### src/rtl/fetcher.sv
// Instruction fetch stage: one outstanding memory read at the PC, result held in a
// single output register consumed by the decoder through a valid/ready handshake.
module fetcher #(
    parameter int unsigned           WORD_SIZE  = 32,
    parameter int unsigned           INSTR_SIZE = 32,
    parameter logic [WORD_SIZE-1:0]  RESET_ADDR = 32'h0000_0000,
    parameter logic [INSTR_SIZE-1:0] NOP_INSTR  = 32'h0000_0013
) (
    input  logic                  i_clk,
    input  logic                  i_rst,
    output logic                  o_mem_req_valid,
    input  logic                  i_mem_req_ready,
    output logic [WORD_SIZE-1:0]  o_mem_req_addr,
    input  logic                  i_mem_resp_valid,
    input  logic [INSTR_SIZE-1:0] i_mem_resp_data,
    input  logic                  i_mem_resp_err,
    input  logic                  i_redirect_valid,
    input  logic [WORD_SIZE-1:0]  i_redirect_addr,
    output logic                  o_instr_valid,
    input  logic                  i_instr_ready,
    output logic [INSTR_SIZE-1:0] o_instruction,
    output logic [WORD_SIZE-1:0]  o_instruction_address,
    output logic                  o_fetch_fault
);

    typedef enum logic [1:0] {StFetch, StWait, StDrain, StHalt} state_e;

    state_e                state_q, state_d;
    logic [WORD_SIZE-1:0]  pc_q, pc_d;
    logic [WORD_SIZE-1:0]  addr_q, addr_d;
    logic [INSTR_SIZE-1:0] instr_q, instr_d;
    logic                  valid_q, valid_d;
    logic                  fault_q, fault_d;
    logic                  halt_pend_q, halt_pend_d;

    logic slot_free;
    logic req_fire;
    logic outstanding;
    logic misaligned;

    assign slot_free       = !valid_q || i_instr_ready;
    assign o_mem_req_valid = (state_q == StFetch) && slot_free && !i_rst;
    assign o_mem_req_addr  = pc_q;
    assign req_fire        = o_mem_req_valid && i_mem_req_ready;
    assign misaligned      = i_redirect_addr[1:0] != 2'b00;

    // A response is still owed to us unless it is arriving in this very cycle.
    assign outstanding = req_fire ||
                         (((state_q == StWait) || (state_q == StDrain)) && !i_mem_resp_valid);

    assign o_instr_valid         = valid_q;
    assign o_fetch_fault         = valid_q && fault_q;
    assign o_instruction         = (valid_q && !fault_q) ? instr_q : NOP_INSTR;
    assign o_instruction_address = addr_q;

    always_comb begin
        state_d     = state_q;
        pc_d        = pc_q;
        addr_d      = addr_q;
        instr_d     = instr_q;
        valid_d     = valid_q;
        fault_d     = fault_q;
        halt_pend_d = halt_pend_q;

        if (valid_q && i_instr_ready) begin
            valid_d = 1'b0;
        end

        if (i_redirect_valid) begin
            pc_d        = i_redirect_addr;
            valid_d     = 1'b0;
            fault_d     = 1'b0;
            halt_pend_d = 1'b0;
            if (misaligned) begin
                // Fault entry is posted at once; a pending response is still drained first.
                valid_d     = 1'b1;
                fault_d     = 1'b1;
                instr_d     = NOP_INSTR;
                addr_d      = i_redirect_addr;
                halt_pend_d = outstanding;
                state_d     = outstanding ? StDrain : StHalt;
            end else begin
                state_d = outstanding ? StDrain : StFetch;
            end
        end else begin
            unique case (state_q)
                StFetch: begin
                    if (req_fire) begin
                        state_d = StWait;
                    end
                end
                StWait: begin
                    if (i_mem_resp_valid) begin
                        valid_d = 1'b1;
                        addr_d  = pc_q;
                        if (i_mem_resp_err) begin
                            fault_d = 1'b1;
                            instr_d = NOP_INSTR;
                            state_d = StHalt;
                        end else begin
                            fault_d = 1'b0;
                            instr_d = i_mem_resp_data;
                            pc_d    = pc_q + WORD_SIZE'(4);
                            state_d = StFetch;
                        end
                    end
                end
                StDrain: begin
                    if (i_mem_resp_valid) begin
                        state_d     = halt_pend_q ? StHalt : StFetch;
                        halt_pend_d = 1'b0;
                    end
                end
                StHalt: begin
                    state_d = StHalt;
                end
            endcase
        end
    end

    always_ff @(posedge i_clk) begin
        if (i_rst) begin
            state_q     <= StFetch;
            pc_q        <= RESET_ADDR;
            addr_q      <= '0;
            instr_q     <= NOP_INSTR;
            valid_q     <= 1'b0;
            fault_q     <= 1'b0;
            halt_pend_q <= 1'b0;
        end else begin
            state_q     <= state_d;
            pc_q        <= pc_d;
            addr_q      <= addr_d;
            instr_q     <= instr_d;
            valid_q     <= valid_d;
            fault_q     <= fault_d;
            halt_pend_q <= halt_pend_d;
        end
    end

endmodule

### config.mk
export PLATFORM = ihp-sg13g2
export DESIGN_NAME = fetcher
export DESIGN_NICKNAME = d
export VERILOG_FILES = /design/src/rtl/fetcher.sv
export SDC_FILE = /design/constraint.sdc
export NUM_CORES = 1
export LEC_CHECK = 0
export ABC_AREA = 1
export BUFFER_PORTS_ARGS = -buffer_cell sg13g2_buf_2
export CAP_MARGIN = 40
export CORE_AREA = 18 18 162 193
export DETAILED_ROUTE_END_ITERATION = 6
export DIE_AREA = 0 0 180 211
export HOLD_SLACK_MARGIN = 0.1
export SLEW_MARGIN = 10
export SYNTH_ARGS = -nofsm -noshare
export SYNTH_HDL_FRONTEND = slang
export SYNTH_SLANG_ARGS = --single-unit
### constraint.sdc
create_clock -name i_clk -period 1.75 [get_ports i_clk]
set_input_delay 0.35 -clock i_clk [delete_from_list [all_inputs] [get_ports i_clk]]
set_output_delay 0.35 -clock i_clk [all_outputs]
set_load 0.01 [all_outputs]
* Yosys cells after proc, flatten, opt, wreduce, memory -nomap -nowiden
Cells that the tools add are included.
** Storage, ports and cells
- Bits in registers :: 101
- Bits in latches :: 0
- RAM bits :: 0
- Bits in read-only memories :: 0
- Input port bits :: 71
- Word-level logic and storage cells :: 77
- Memories kept :: 0
** Operators by class
- Add/sub/neg operators :: 1
- Multipliers :: 0
- Div/mod/pow operators :: 0
- $lt $le $gt $ge :: 0
- Equality and inequality tests :: 8
- Shift operators :: 0
- Muxes and demuxes :: 37
- Bitwise gates (word level) :: 0
- Reductions and logical operators :: 24
** Operators with widths (number)
- 32-bit 2-to-1 mux :: 14
- 32-bit by 3-bit adder with 32-bit output, second input constant :: 1
- 2-bit 2-to-1 mux :: 8
- 1-bit 2-to-1 mux :: 14
- 3-bit != test, second input constant :: 3
- 3-bit AND reduction :: 3
- 2-bit case mux with 4 select lines :: 1
- 2-bit nonzero test :: 4
- 1-bit logical AND :: 7
- 2-bit equality test, second input constant :: 2
- 1-bit zero test :: 4
- 2-bit by 1-bit != test with 1-bit output, second input constant :: 2
- 2-bit AND reduction :: 2
- 1-bit logical OR :: 3
- 2-bit by 1-bit equality test with 1-bit output, second input constant :: 1
- 2-bit zero test :: 1

* Logic depth before layout (Yosys ltp)
Gate-level depths: netlist of the first run.
- Depth after elaboration :: 9
- Mapped depth :: 13
- Mapped depth without buffers :: 13

* Least setup slack after synthesis of the first run
OpenSTA, ideal clock, no wires.
- Path kind :: flip-flop to flip-flop
- From :: register pc_q[9], in the netlist o_mem_req_addr[9]
- To :: register pc_q[29], in the netlist o_mem_req_addr[29]
- Data arrival time :: 1.366 ns
- Path slack :: 0.266 ns
- Stages on the path, launching flop included :: 14
- Cell sequence :: dfrbpq_1 -> nand2_2 -> nor2_2 -> nand2_2 -> nor3_2 -> nand3_1 -> nor3_2 -> nand3_1 -> nor3_2 -> nand3_1 -> nand2_1 -> nand2_2 -> nor2b_2 -> nor2b_1
** Between the ends
- Word-level cells in the longest chain between the ends :: 5
** Ends and longest elaborated chain
- start: declaration :: RTL line 29 : logic [WORD_SIZE-1:0] pc_q, pc_d;
- start signal: assignment :: RTL line 132 : pc_q <= pc_d;
- 32-bit by 3-bit adder with 32-bit output :: RTL line 103 : pc_d = pc_q + WORD_SIZE'(4);
- 32-bit 2-to-1 mux :: RTL line 96 : if (i_mem_resp_err) begin
- 32-bit 2-to-1 mux :: RTL line 93 : if (i_mem_resp_valid) begin
- 32-bit 2-to-1 mux :: RTL line 86 : unique case (state_q)
- 32-bit 2-to-1 mux :: RTL line 69 : if (i_redirect_valid) begin
Every way passes these cells. The select of a mux whose other input is x is not followed.
A chain may end at the register's enable or synchronous reset.

* Final worst setup path of the first run
- From :: register pc_q[10], in the netlist o_mem_req_addr[10]
- To :: register pc_q[29], in the netlist o_mem_req_addr[29]
Same word-level chain as after synthesis.

==> reports/metrics.cfg, run 1 <==
[critical_path]
end_kind = flop
reg2reg_from = o_mem_req_addr[10]
critPathMaxStageDelay_ps = 230
path_cells = nand2_2 > nor2_2 > nand2_2 > nor3_2 > nand3_1 > buf_4 > nor3_2 > nand3_1 > nor3_2 > nand3_1 > nand2_1 > nand2_2 > nor2b_2 > nor2b_1
slowest_stage = dfrbpq_1
worst_setup_path_start_kind = flop
path_max_fanout = 5
worst-path-buf-inv = 1
r2r_slack_ps = 120
r2r.worst_path.cells = 14
arrival_ps = 1810
path_class = reg2reg
worst-endpoint-required_ps = 1930
path_delay_family = simple AND/OR/NAND/NOR gates
rr_endpoint = o_mem_req_addr[29]

[placed_design]
place_area_um2 = 12230
preCtsSetupSlack_ps = 80.63
gp_congestion = 0.5503
io_buffers = 169
post-place-cells = 981
hpwl_um = 19670

[global_route]
grt_max_degree = 17
grt_pass1_wl_um = 36680
busiest_layer = Metal2
grt-ovfl-total = 0
use_metal4 = 0
antenna_found_initial = 0
grt_pass1_vias = 5558
use_metal3 = 0.1401
globalRoutemetal2Util = 0.2054
grt_usage = 0.08445

[power]
ir_drop_uv = 10790
seq_power_share = 0.550
p_clk_frac = 0.335
power_leakage_nw = 801.2
p_int_mw = 5.032
total_power_mw = 6.239
switchingPower_mw = 1.205
p_sw_frac = 0.1932
power_frac_comb = 0.115
powerDensity_nw_per_um2 = 477.4

[logic_synthesis]
synth_cell_type_count = 26
netlist_top_cells_count = a21oi_1 (107), dfrbpq_1 (101), nor2_1 (83), o21ai_1 (76), nand2_1 (75)
yosys_warnings = 1
synthCells = 681
synth-main-ff-cell = dfrbpq_1
ys_seq_area_frac = 0.5087
ys_seq_elements = 101
synthesis.area_um2 = 9727
synth.avg_cell_area_um2 = 14.28
synthTopCellsByArea = dfrbpq_1 (51%), a21oi_1 (10%), o21ai_1 (7.1%)
synth_largest_area_cell = dfrbpq_1
synth_most_common_cell = a21oi_1
yosysTopAreaCellShare = 0.5087

[timing]
skew_ps = 5.473
setup_viol = 0
worst_slew_pin_slew_ps = 243.0
drv_slew = 0
min_period_ps = 1631
finalSetupTns_ps = 0
hold_viol_final = 0
worst_slack_ps = 118.6
period_share = 0.9322
max_clock_freq_mhz = 613.0
drv_fanout = 1
slew_headroom = 0.9031

[worst_hold_path]
whs_path_depth = 3
min_to = instr_q[10]
hold_path.class = in2reg
worstHoldStart = i_mem_resp_data[10]

[layout]
multi_input_area_um2 = 4091
final_area_um2 = 13070
layout-drive-gt1-share = 0.2077
fill_cells = 1504
area_growth_pct = 34.34
seqCellArea_um2 = 4948
fin_cells = 1011
diodes = 0
num-nets-final = 1073

[routing]
firstDrtPassIters = 4
wire_per_inst_um = 23.49
post-route-drc-count = 0
routed_wl_um = 23750
ant_nets = 0
first_iter_violations = 234
wl_metal3_um = 11050
metal2Wirelength_um = 12310
via_per_inst = 5.242
route.metal4.wl_um = 384
vias = 5300

[floorplanning]
core-area_um2 = 24960
initial_utilization = 0.3898
taps = 0
die_y_um = 211
fp-row-count = 46
ios = 170
die_w_um = 180
die-area_um2 = 37980

[clock_network]
cts_buffer_depth = 2
worstSkewPairLatency_ps = 290
cts_tree = done
cts.sinks = 101
htree_levels = 4
numCtsBuffers = 17
clkTransAtPathRegs_ps = 30
hold_buffers = 0
clock-root-buffer = buf_8

[run_status]
status = complete, but fails checks
violations = max-fanout violations

[job]
cap_violations = 0

cells in the final DEF (no fill, tap or decap), drive strengths merged:
master	Yosys	layout
inv	63	74
nand2b	13	13
a221oi	6	6
nand4	1	1
nor2b	33	33
nand3b	3	3
and3	2	2
and2	1	1
nand2	78	78
nand3	20	20
a21o	3	3
tiehi	1	101
nor2	85	85
a21oi	107	107
buf	45	264
dfrbpq	101	101
nor4	2	2
nor3	39	39
a22oi	2	2
o21ai	76	76
routing by layer:
metal	vias up	share of wire
Metal5	-	0
Metal3	89	0.47
Metal1	2893	-
Metal4	0	0.016
Metal2	2318	0.52
cell families after synthesis:
logic type / synth area share
compound gates: 0.1858
buf+inv: 0.06995
flops: 0.5087
other cells: 0.0007461
simple gates: 0.2348
power by group through the flow:
stage | logic (mW) | registers, mW | clock network (mW)
after floorplan | 0.384 | 3.46 | 0
after global placement | 0.714 | 3.46 | 0
after detailed placement | 0.720 | 3.46 | 0
after CTS | 0.725 | 3.44 | 2.14
after global routing | 0.813 | 3.45 | 2.21
final | 0.718 | 3.43 | 2.09
repair_timing:
item	in CTS	in global routing
endpoints found under the setup margin	0	9
setup buffers	0	2
endpoints found under the hold margin	0	0
resized for setup	0	1
worst register-to-register path: cells and delay by family, from the launching register on:
family,cells,stage delay [ps]
and+or+nand+nor,13,1190
DFF,1,230
buffers and inverters,1,110
final cells by class:
class | instances | share of cell area
clock buffers | 17 | 0.05735
clock inverters | 11 | 0.004582
inverters | 63 | 0.02666
multi-input cells | 471 | 0.3131
flip-flops and latches | 101 | 0.3786
tie cells | 101 | 0.05610
repair buffers | 247 | 0.1636
stage by stage:
stage | hold slack (ps) | util
after floorplan | 286.5 | -
after global placement | 278.3 | 0.4903
after detailed placement | 278.8 | 0.4903
after CTS | 219.0 | 0.5227
after global routing | 207.4 | 0.5236
final | 237.9 | 0.5236
how the worst max path moves through the flow:
| stage | start | end | slack (ps) | cells after the start |
|---|---|---|---|---|
| after detailed placement | o_mem_req_addr[10] | o_mem_req_addr[29] | 80 | 13 |
| final | o_mem_req_addr[10] | o_mem_req_addr[29] | 120 | 14 |
| after floorplan | o_mem_req_addr[9] | o_mem_req_addr[29] | 270 | 13 |
| after global routing | o_mem_req_addr[10] | o_mem_req_addr[29] | -20 | 14 |
| after CTS | o_mem_req_addr[10] | o_mem_req_addr[29] | 70 | 13 |
| after global placement | o_mem_req_addr[10] | o_mem_req_addr[29] | 130 | 13 |
registers in the layout (all words and copies together) (netlist names):
name and count:
instr_q 32, o_instruction_address 32, o_mem_req_addr 32, state_q 2, fault_q 1, halt_pend_q 1, o_instr_valid 1
No activity file was read; power rests on OpenSTA's default activity.
==> inputs of run 2 (changes only) <==
BUFFER_PORTS_ARGS = -buffer_cell sg13g2_buf_1   (was -buffer_cell sg13g2_buf_2)
==> run 2 against run 1 <==
The run still ends with max-fanout violations unresolved. Clock skew decreased by 2.6 ps. Routed wire length about the same. Clock power about the same. Critical path depth decreased by 1. First-iteration DRC count decreased by 27%. Count of clock-buffer cells in the layout unchanged. Power decreased by 0.30%. Utilization decreased by 0.92 points. Register-to-register slack about the same. Combinational power decreased by 5.0%. Global-route usage about the same. Critical path type unchanged. Largest power group unchanged. Highest routed layer unchanged.
==> reports/metrics.cfg, run 2 (same netlist as run 1, synthesis figures left out) <==
[run_status]
status = complete, but fails checks
violations = max-fanout violations

[routing]
post-route-drc-count = 0
wire_per_inst_um = 23.44
firstDrtPassIters = 4
routed_wl_um = 23730
via_per_inst = 5.268
vias = 5331
ant_nets = 0
first_iter_violations = 170

[floorplanning]
core-area_um2 = 24960
die-area_um2 = 37980
taps = 0
fp-row-count = 46
ios = 170
die_w_um = 180
die_y_um = 211
initial_utilization = 0.3898

[timing]
worst_slack_ps = 121.9
hold_viol_final = 0
drv_fanout = 1
skew_ps = 2.863
worst_slew_pin_slew_ps = 409.7
slew_headroom = 0.8366
min_period_ps = 1628
max_clock_freq_mhz = 614.2
period_share = 0.9304
setup_viol = 0
drv_slew = 0

[placed_design]
io_buffers = 169
hpwl_um = 19490
preCtsSetupSlack_ps = 142.4
gp_congestion = 0.5530

[layout]
layout-drive-gt1-share = 0.04447
diodes = 0
area_growth_pct = 31.99
num-nets-final = 1074
layout_commonest_cell = buf_1
most-common-layout-cells = buf_1 (233), a21oi_1 (107), tiehi (101)

[critical_path]
critPathLaunch = o_mem_req_addr[6]
path_class = reg2reg
end_kind = flop
reg2reg_from = o_mem_req_addr[6]
path_max_fanout = 5
arrival_ps = 1800
worst_setup_path_start_kind = flop
worst-endpoint-required_ps = 1920

[clock_network]
htree_levels = 4
cts.sinks = 101
clock-root-buffer = buf_8
clkTransAtPathRegs_ps = 30
numCtsBuffers = 17
worstSkewPairLatency_ps = 300
hold_buffers = 0
cts_buffer_depth = 2
cts_tree = done

[job]
cap_violations = 0

[worst_hold_path]
worstHoldStart = i_mem_resp_data[8]
hold_path.class = in2reg

[global_route]
grt_pass1_vias = 5485
grt_max_degree = 17
antenna_found_initial = 0
grt_usage = 0.08435
grt_pass1_wl_um = 36420
grt-ovfl-total = 0

[power]
power_leakage_nw = 808.6
powerDensity_nw_per_um2 = 484.5
total_power_mw = 6.220
ir_drop_uv = 7512

-- run 2: cell types whose count changed in the layout (fill, tap and decap cells not counted), moves of 2 or more --
cell,previous run,this run
dfrbpq_1,101,99
buf_1,66,233
dfrbpq_2,0,2
buf_2,178,7
buf_8,1,5
-- run 2: per-stage QoR --
stage / util / cells / setup TNS (ps) / instance area [um2] / hold WS, ps
global route: 0.5145 / 1012 / -29.99 / 12840 / 208.7
global placement: 0.4804 / 979 / 0 / 11990 / 276.2
finish: 0.5145 / 1012 / 0 / 12840 / 233.9
floorplan: - / 781 / 0 / 10450 / 286.5
detailed placement: 0.4804 / 979 / 0 / 11990 / 278.3
CTS: 0.5128 / 1007 / 0 / 12800 / 212.3
-- run 2: path summary, 6_finish.rpt --
| check | to | slack [ps] | cells after the start |
|---|---|---|---|
| setup / recovery | o_mem_req_addr[28] | 120 | 13 |
| hold / removal | instr_q[8] | 230 | 3 |
| setup reg to reg | o_mem_req_addr[28] | 120 | 13 |
| hold reg to reg | o_instruction_address[8] | 280 | 2 |
-- run 2: cell type report --
cell class	count	area, um2
multi-input combinational	471	4091
clock inverter	11	59.88
tie	101	733.0
inverter	63	346.6
fill	1507	12120
sequential	101	4952
clock buffer	17	749.3
timing repair buffer	248	1907
-- run 2: repair_timing --
| item | CTS | global route |
|---|---|---|
| setup buffers | 0 | 5 |
| resized for setup | 0 | 2 |
| endpoints found under the setup margin | 0 | 2 |
| endpoints found under the hold margin | 0 | 0 |
-- run 2: metal layers --
layer   track usage  wire (um)
Metal5            0          0
Metal4            0        424
Metal3       0.1432      11250
Metal2       0.2008      12050
-- run 2: worst max-delay path, cell delays in order, from the launching register on --
cell      delay, ps
dfrbpq_1        220
nand2_1          90
nor2_2           60
nand2_2          50
nor3_2          130
nand3_1         170
nor3_2          150
nand3_1         140
nor3_2          160
buf_2           120
nand2_1          70
nand2_1          40
nand2_1          50
a21oi_1          60
-- run 2: where the power goes --
part | switching, mW | internal, mW
Sequential | 0.0790 | 3.35
Clock | 0.718 | 1.39
Combinational | 0.423 | 0.259
==> inputs of run 3 (changes only) <==
CTS_BUF_LIST = sg13g2_buf_2   (was unset)
==> run 3 against run 2 <==
Worst hold slack worse by 63 ps. Critical path depth stayed put. Largest power group unchanged. Power is 23% lower. Utilization is 2.5 points lower. The flow still finishes with violations (max-fanout violations). Largest cell class unchanged.
==> reports/metrics.cfg, run 3 (same netlist as run 1, synthesis figures left out) <==
[floorplanning]
ios = 170
die_y_um = 211
initial_utilization = 0.3898
die_w_um = 180
taps = 0
core-area_um2 = 24960
fp-row-count = 46
die-area_um2 = 37980

[placed_design]
post-place-cells = 979
place_area_um2 = 11990
hpwl_um = 19490
io_buffers = 169
preCtsSetupSlack_ps = 142.4
gp_congestion = 0.5530

[timing]
worst_slack_ps = 122.9
period_share = 0.9298
max_clock_freq_mhz = 614.6
min_period_ps = 1627
slew_headroom = 0.8372
drv_fanout = 1
setup_viol = 0
worst_slew_pin_slew_ps = 408.3
rsz0062_at_grt = true
finalSetupTns_ps = 0
drv_slew = 0
skew_ps = 14.24
hold_viol_final = 0

[critical_path]
reg2reg_from = o_mem_req_addr[10]
path_max_fanout = 5
worst-endpoint-required_ps = 1980
arrival_ps = 1860
critPathLaunch = o_mem_req_addr[10]
path_class = reg2reg
end_kind = flop
worst_setup_path_start_kind = flop

[global_route]
grt_pass1_vias = 5486
antenna_found_initial = 0
grt_max_degree = 17
grt_pass1_wl_um = 36270
grt-ovfl-total = 0
grt_usage = 0.08365

[clock_network]
cts.sinks = 101
htree_levels = 4
cts_tree = done
worstSkewPairLatency_ps = 350
numCtsBuffers = 17
clock-root-buffer = buf_2
clkTransAtPathRegs_ps = 80
cts_buffer_depth = 2

[routing]
first_iter_violations = 215
wire_per_inst_um = 23.33
ant_nets = 0
via_per_inst = 5.213
route.metal4.wl_um = 220
firstDrtPassIters = 4
routed_wl_um = 23540
wl_metal3_um = 11230
post-route-drc-count = 0
metal2Wirelength_um = 12090
vias = 5260

[power]
p_sw_frac = 0.2129
switchingPower_mw = 1.022
power_frac_comb = 0.142
powerDensity_nw_per_um2 = 392.6
seq_power_share = 0.706
power_leakage_nw = 824.6
p_clk_frac = 0.152
ir_drop_uv = 8203
p_int_mw = 3.778

[layout]
most-common-layout-cells = buf_1 (229), a21oi_1 (107), tiehi (101)
layout-drive-gt1-share = 0.04658
layout_commonest_cell = buf_1
fin_cells = 1009
fill_cells = 1561
num-nets-final = 1071
area_growth_pct = 25.70
diodes = 0
final_area_um2 = 12230

[worst_hold_path]
hold_path.class = in2reg
worstHoldStart = i_mem_resp_data[5]

[job]
cap_violations = 0

[run_status]
violations = max-fanout violations
status = complete, but fails checks

-- run 3: stage by stage --
step	total power [mW]	utilization	hold slack [ps]
2_1_floorplan	3.846	-	286.5
3_3_place_gp	4.138	0.4804	276.2
3_5_place_dp	4.144	0.4804	278.3
4_1_cts	4.841	0.4889	142.7
5_1_grt	5.015	0.4900	104.5
6_report	4.801	0.4900	170.8
-- run 3: cell type report --
cell class / count / area [um2] / area share
Sequential cell: 101 / 4950 / 0.4048
Multi-Input combinational cell: 471 / 4095 / 0.3349
Timing Repair Buffer: 245 / 1887 / 0.1543
Tie cell: 101 / 733.0 / 0.05995
Inverter: 63 / 348.4 / 0.02849
Clock buffer: 17 / 154.2 / 0.01261
Clock inverter: 11 / 59.88 / 0.004897
-- run 3: worst max-delay path, stage by stage, from the launching register on --
cell,delay (ps)
dfrbpq_1,250
nand2_2,90
nor2_2,70
nand2_2,50
nor3_2,130
nand3_1,160
nor3_2,130
nand3_1,140
nor3_2,150
buf_2,120
nand2_1,60
nand2_1,40
nand2_1,50
a21oi_1,60
-- run 3: timing repair --
item / CTS / global route
setup endpoints to repair: 0 / 22
hold buffers: 0 / 0
resized for setup: 0 / 4
setup buffers: 0 / 2
-- run 3: power by group through the flow --
stage | combinational (mW) | clock (mW) | sequential (mW)
CTS | 0.688 | 0.769 | 3.38
global placement | 0.680 | 0 | 3.46
detailed placement | 0.685 | 0 | 3.46
finish | 0.683 | 0.729 | 3.39
floorplan | 0.384 | 0 | 3.46
global route | 0.775 | 0.848 | 3.39
-- run 3: per-layer routing --
| metal | part of all wire | GRT usage |
|---|---|---|
| Metal5 | 0.00021 | 0 |
| Metal4 | 0.0093 | 0 |
| Metal3 | 0.48 | 0.1439 |
| Metal2 | 0.51 | 0.1966 |
-- run 3: path summary, 6_finish.rpt --
path | slack (ps) | cells past startpoint | to
setup / recovery | 120 | 13 | o_mem_req_addr[28]
hold reg to reg | 300 | 2 | o_instruction_address[8]
hold / removal | 170 | 3 | instr_q[5]
setup reg to reg | 120 | 13 | o_mem_req_addr[28]
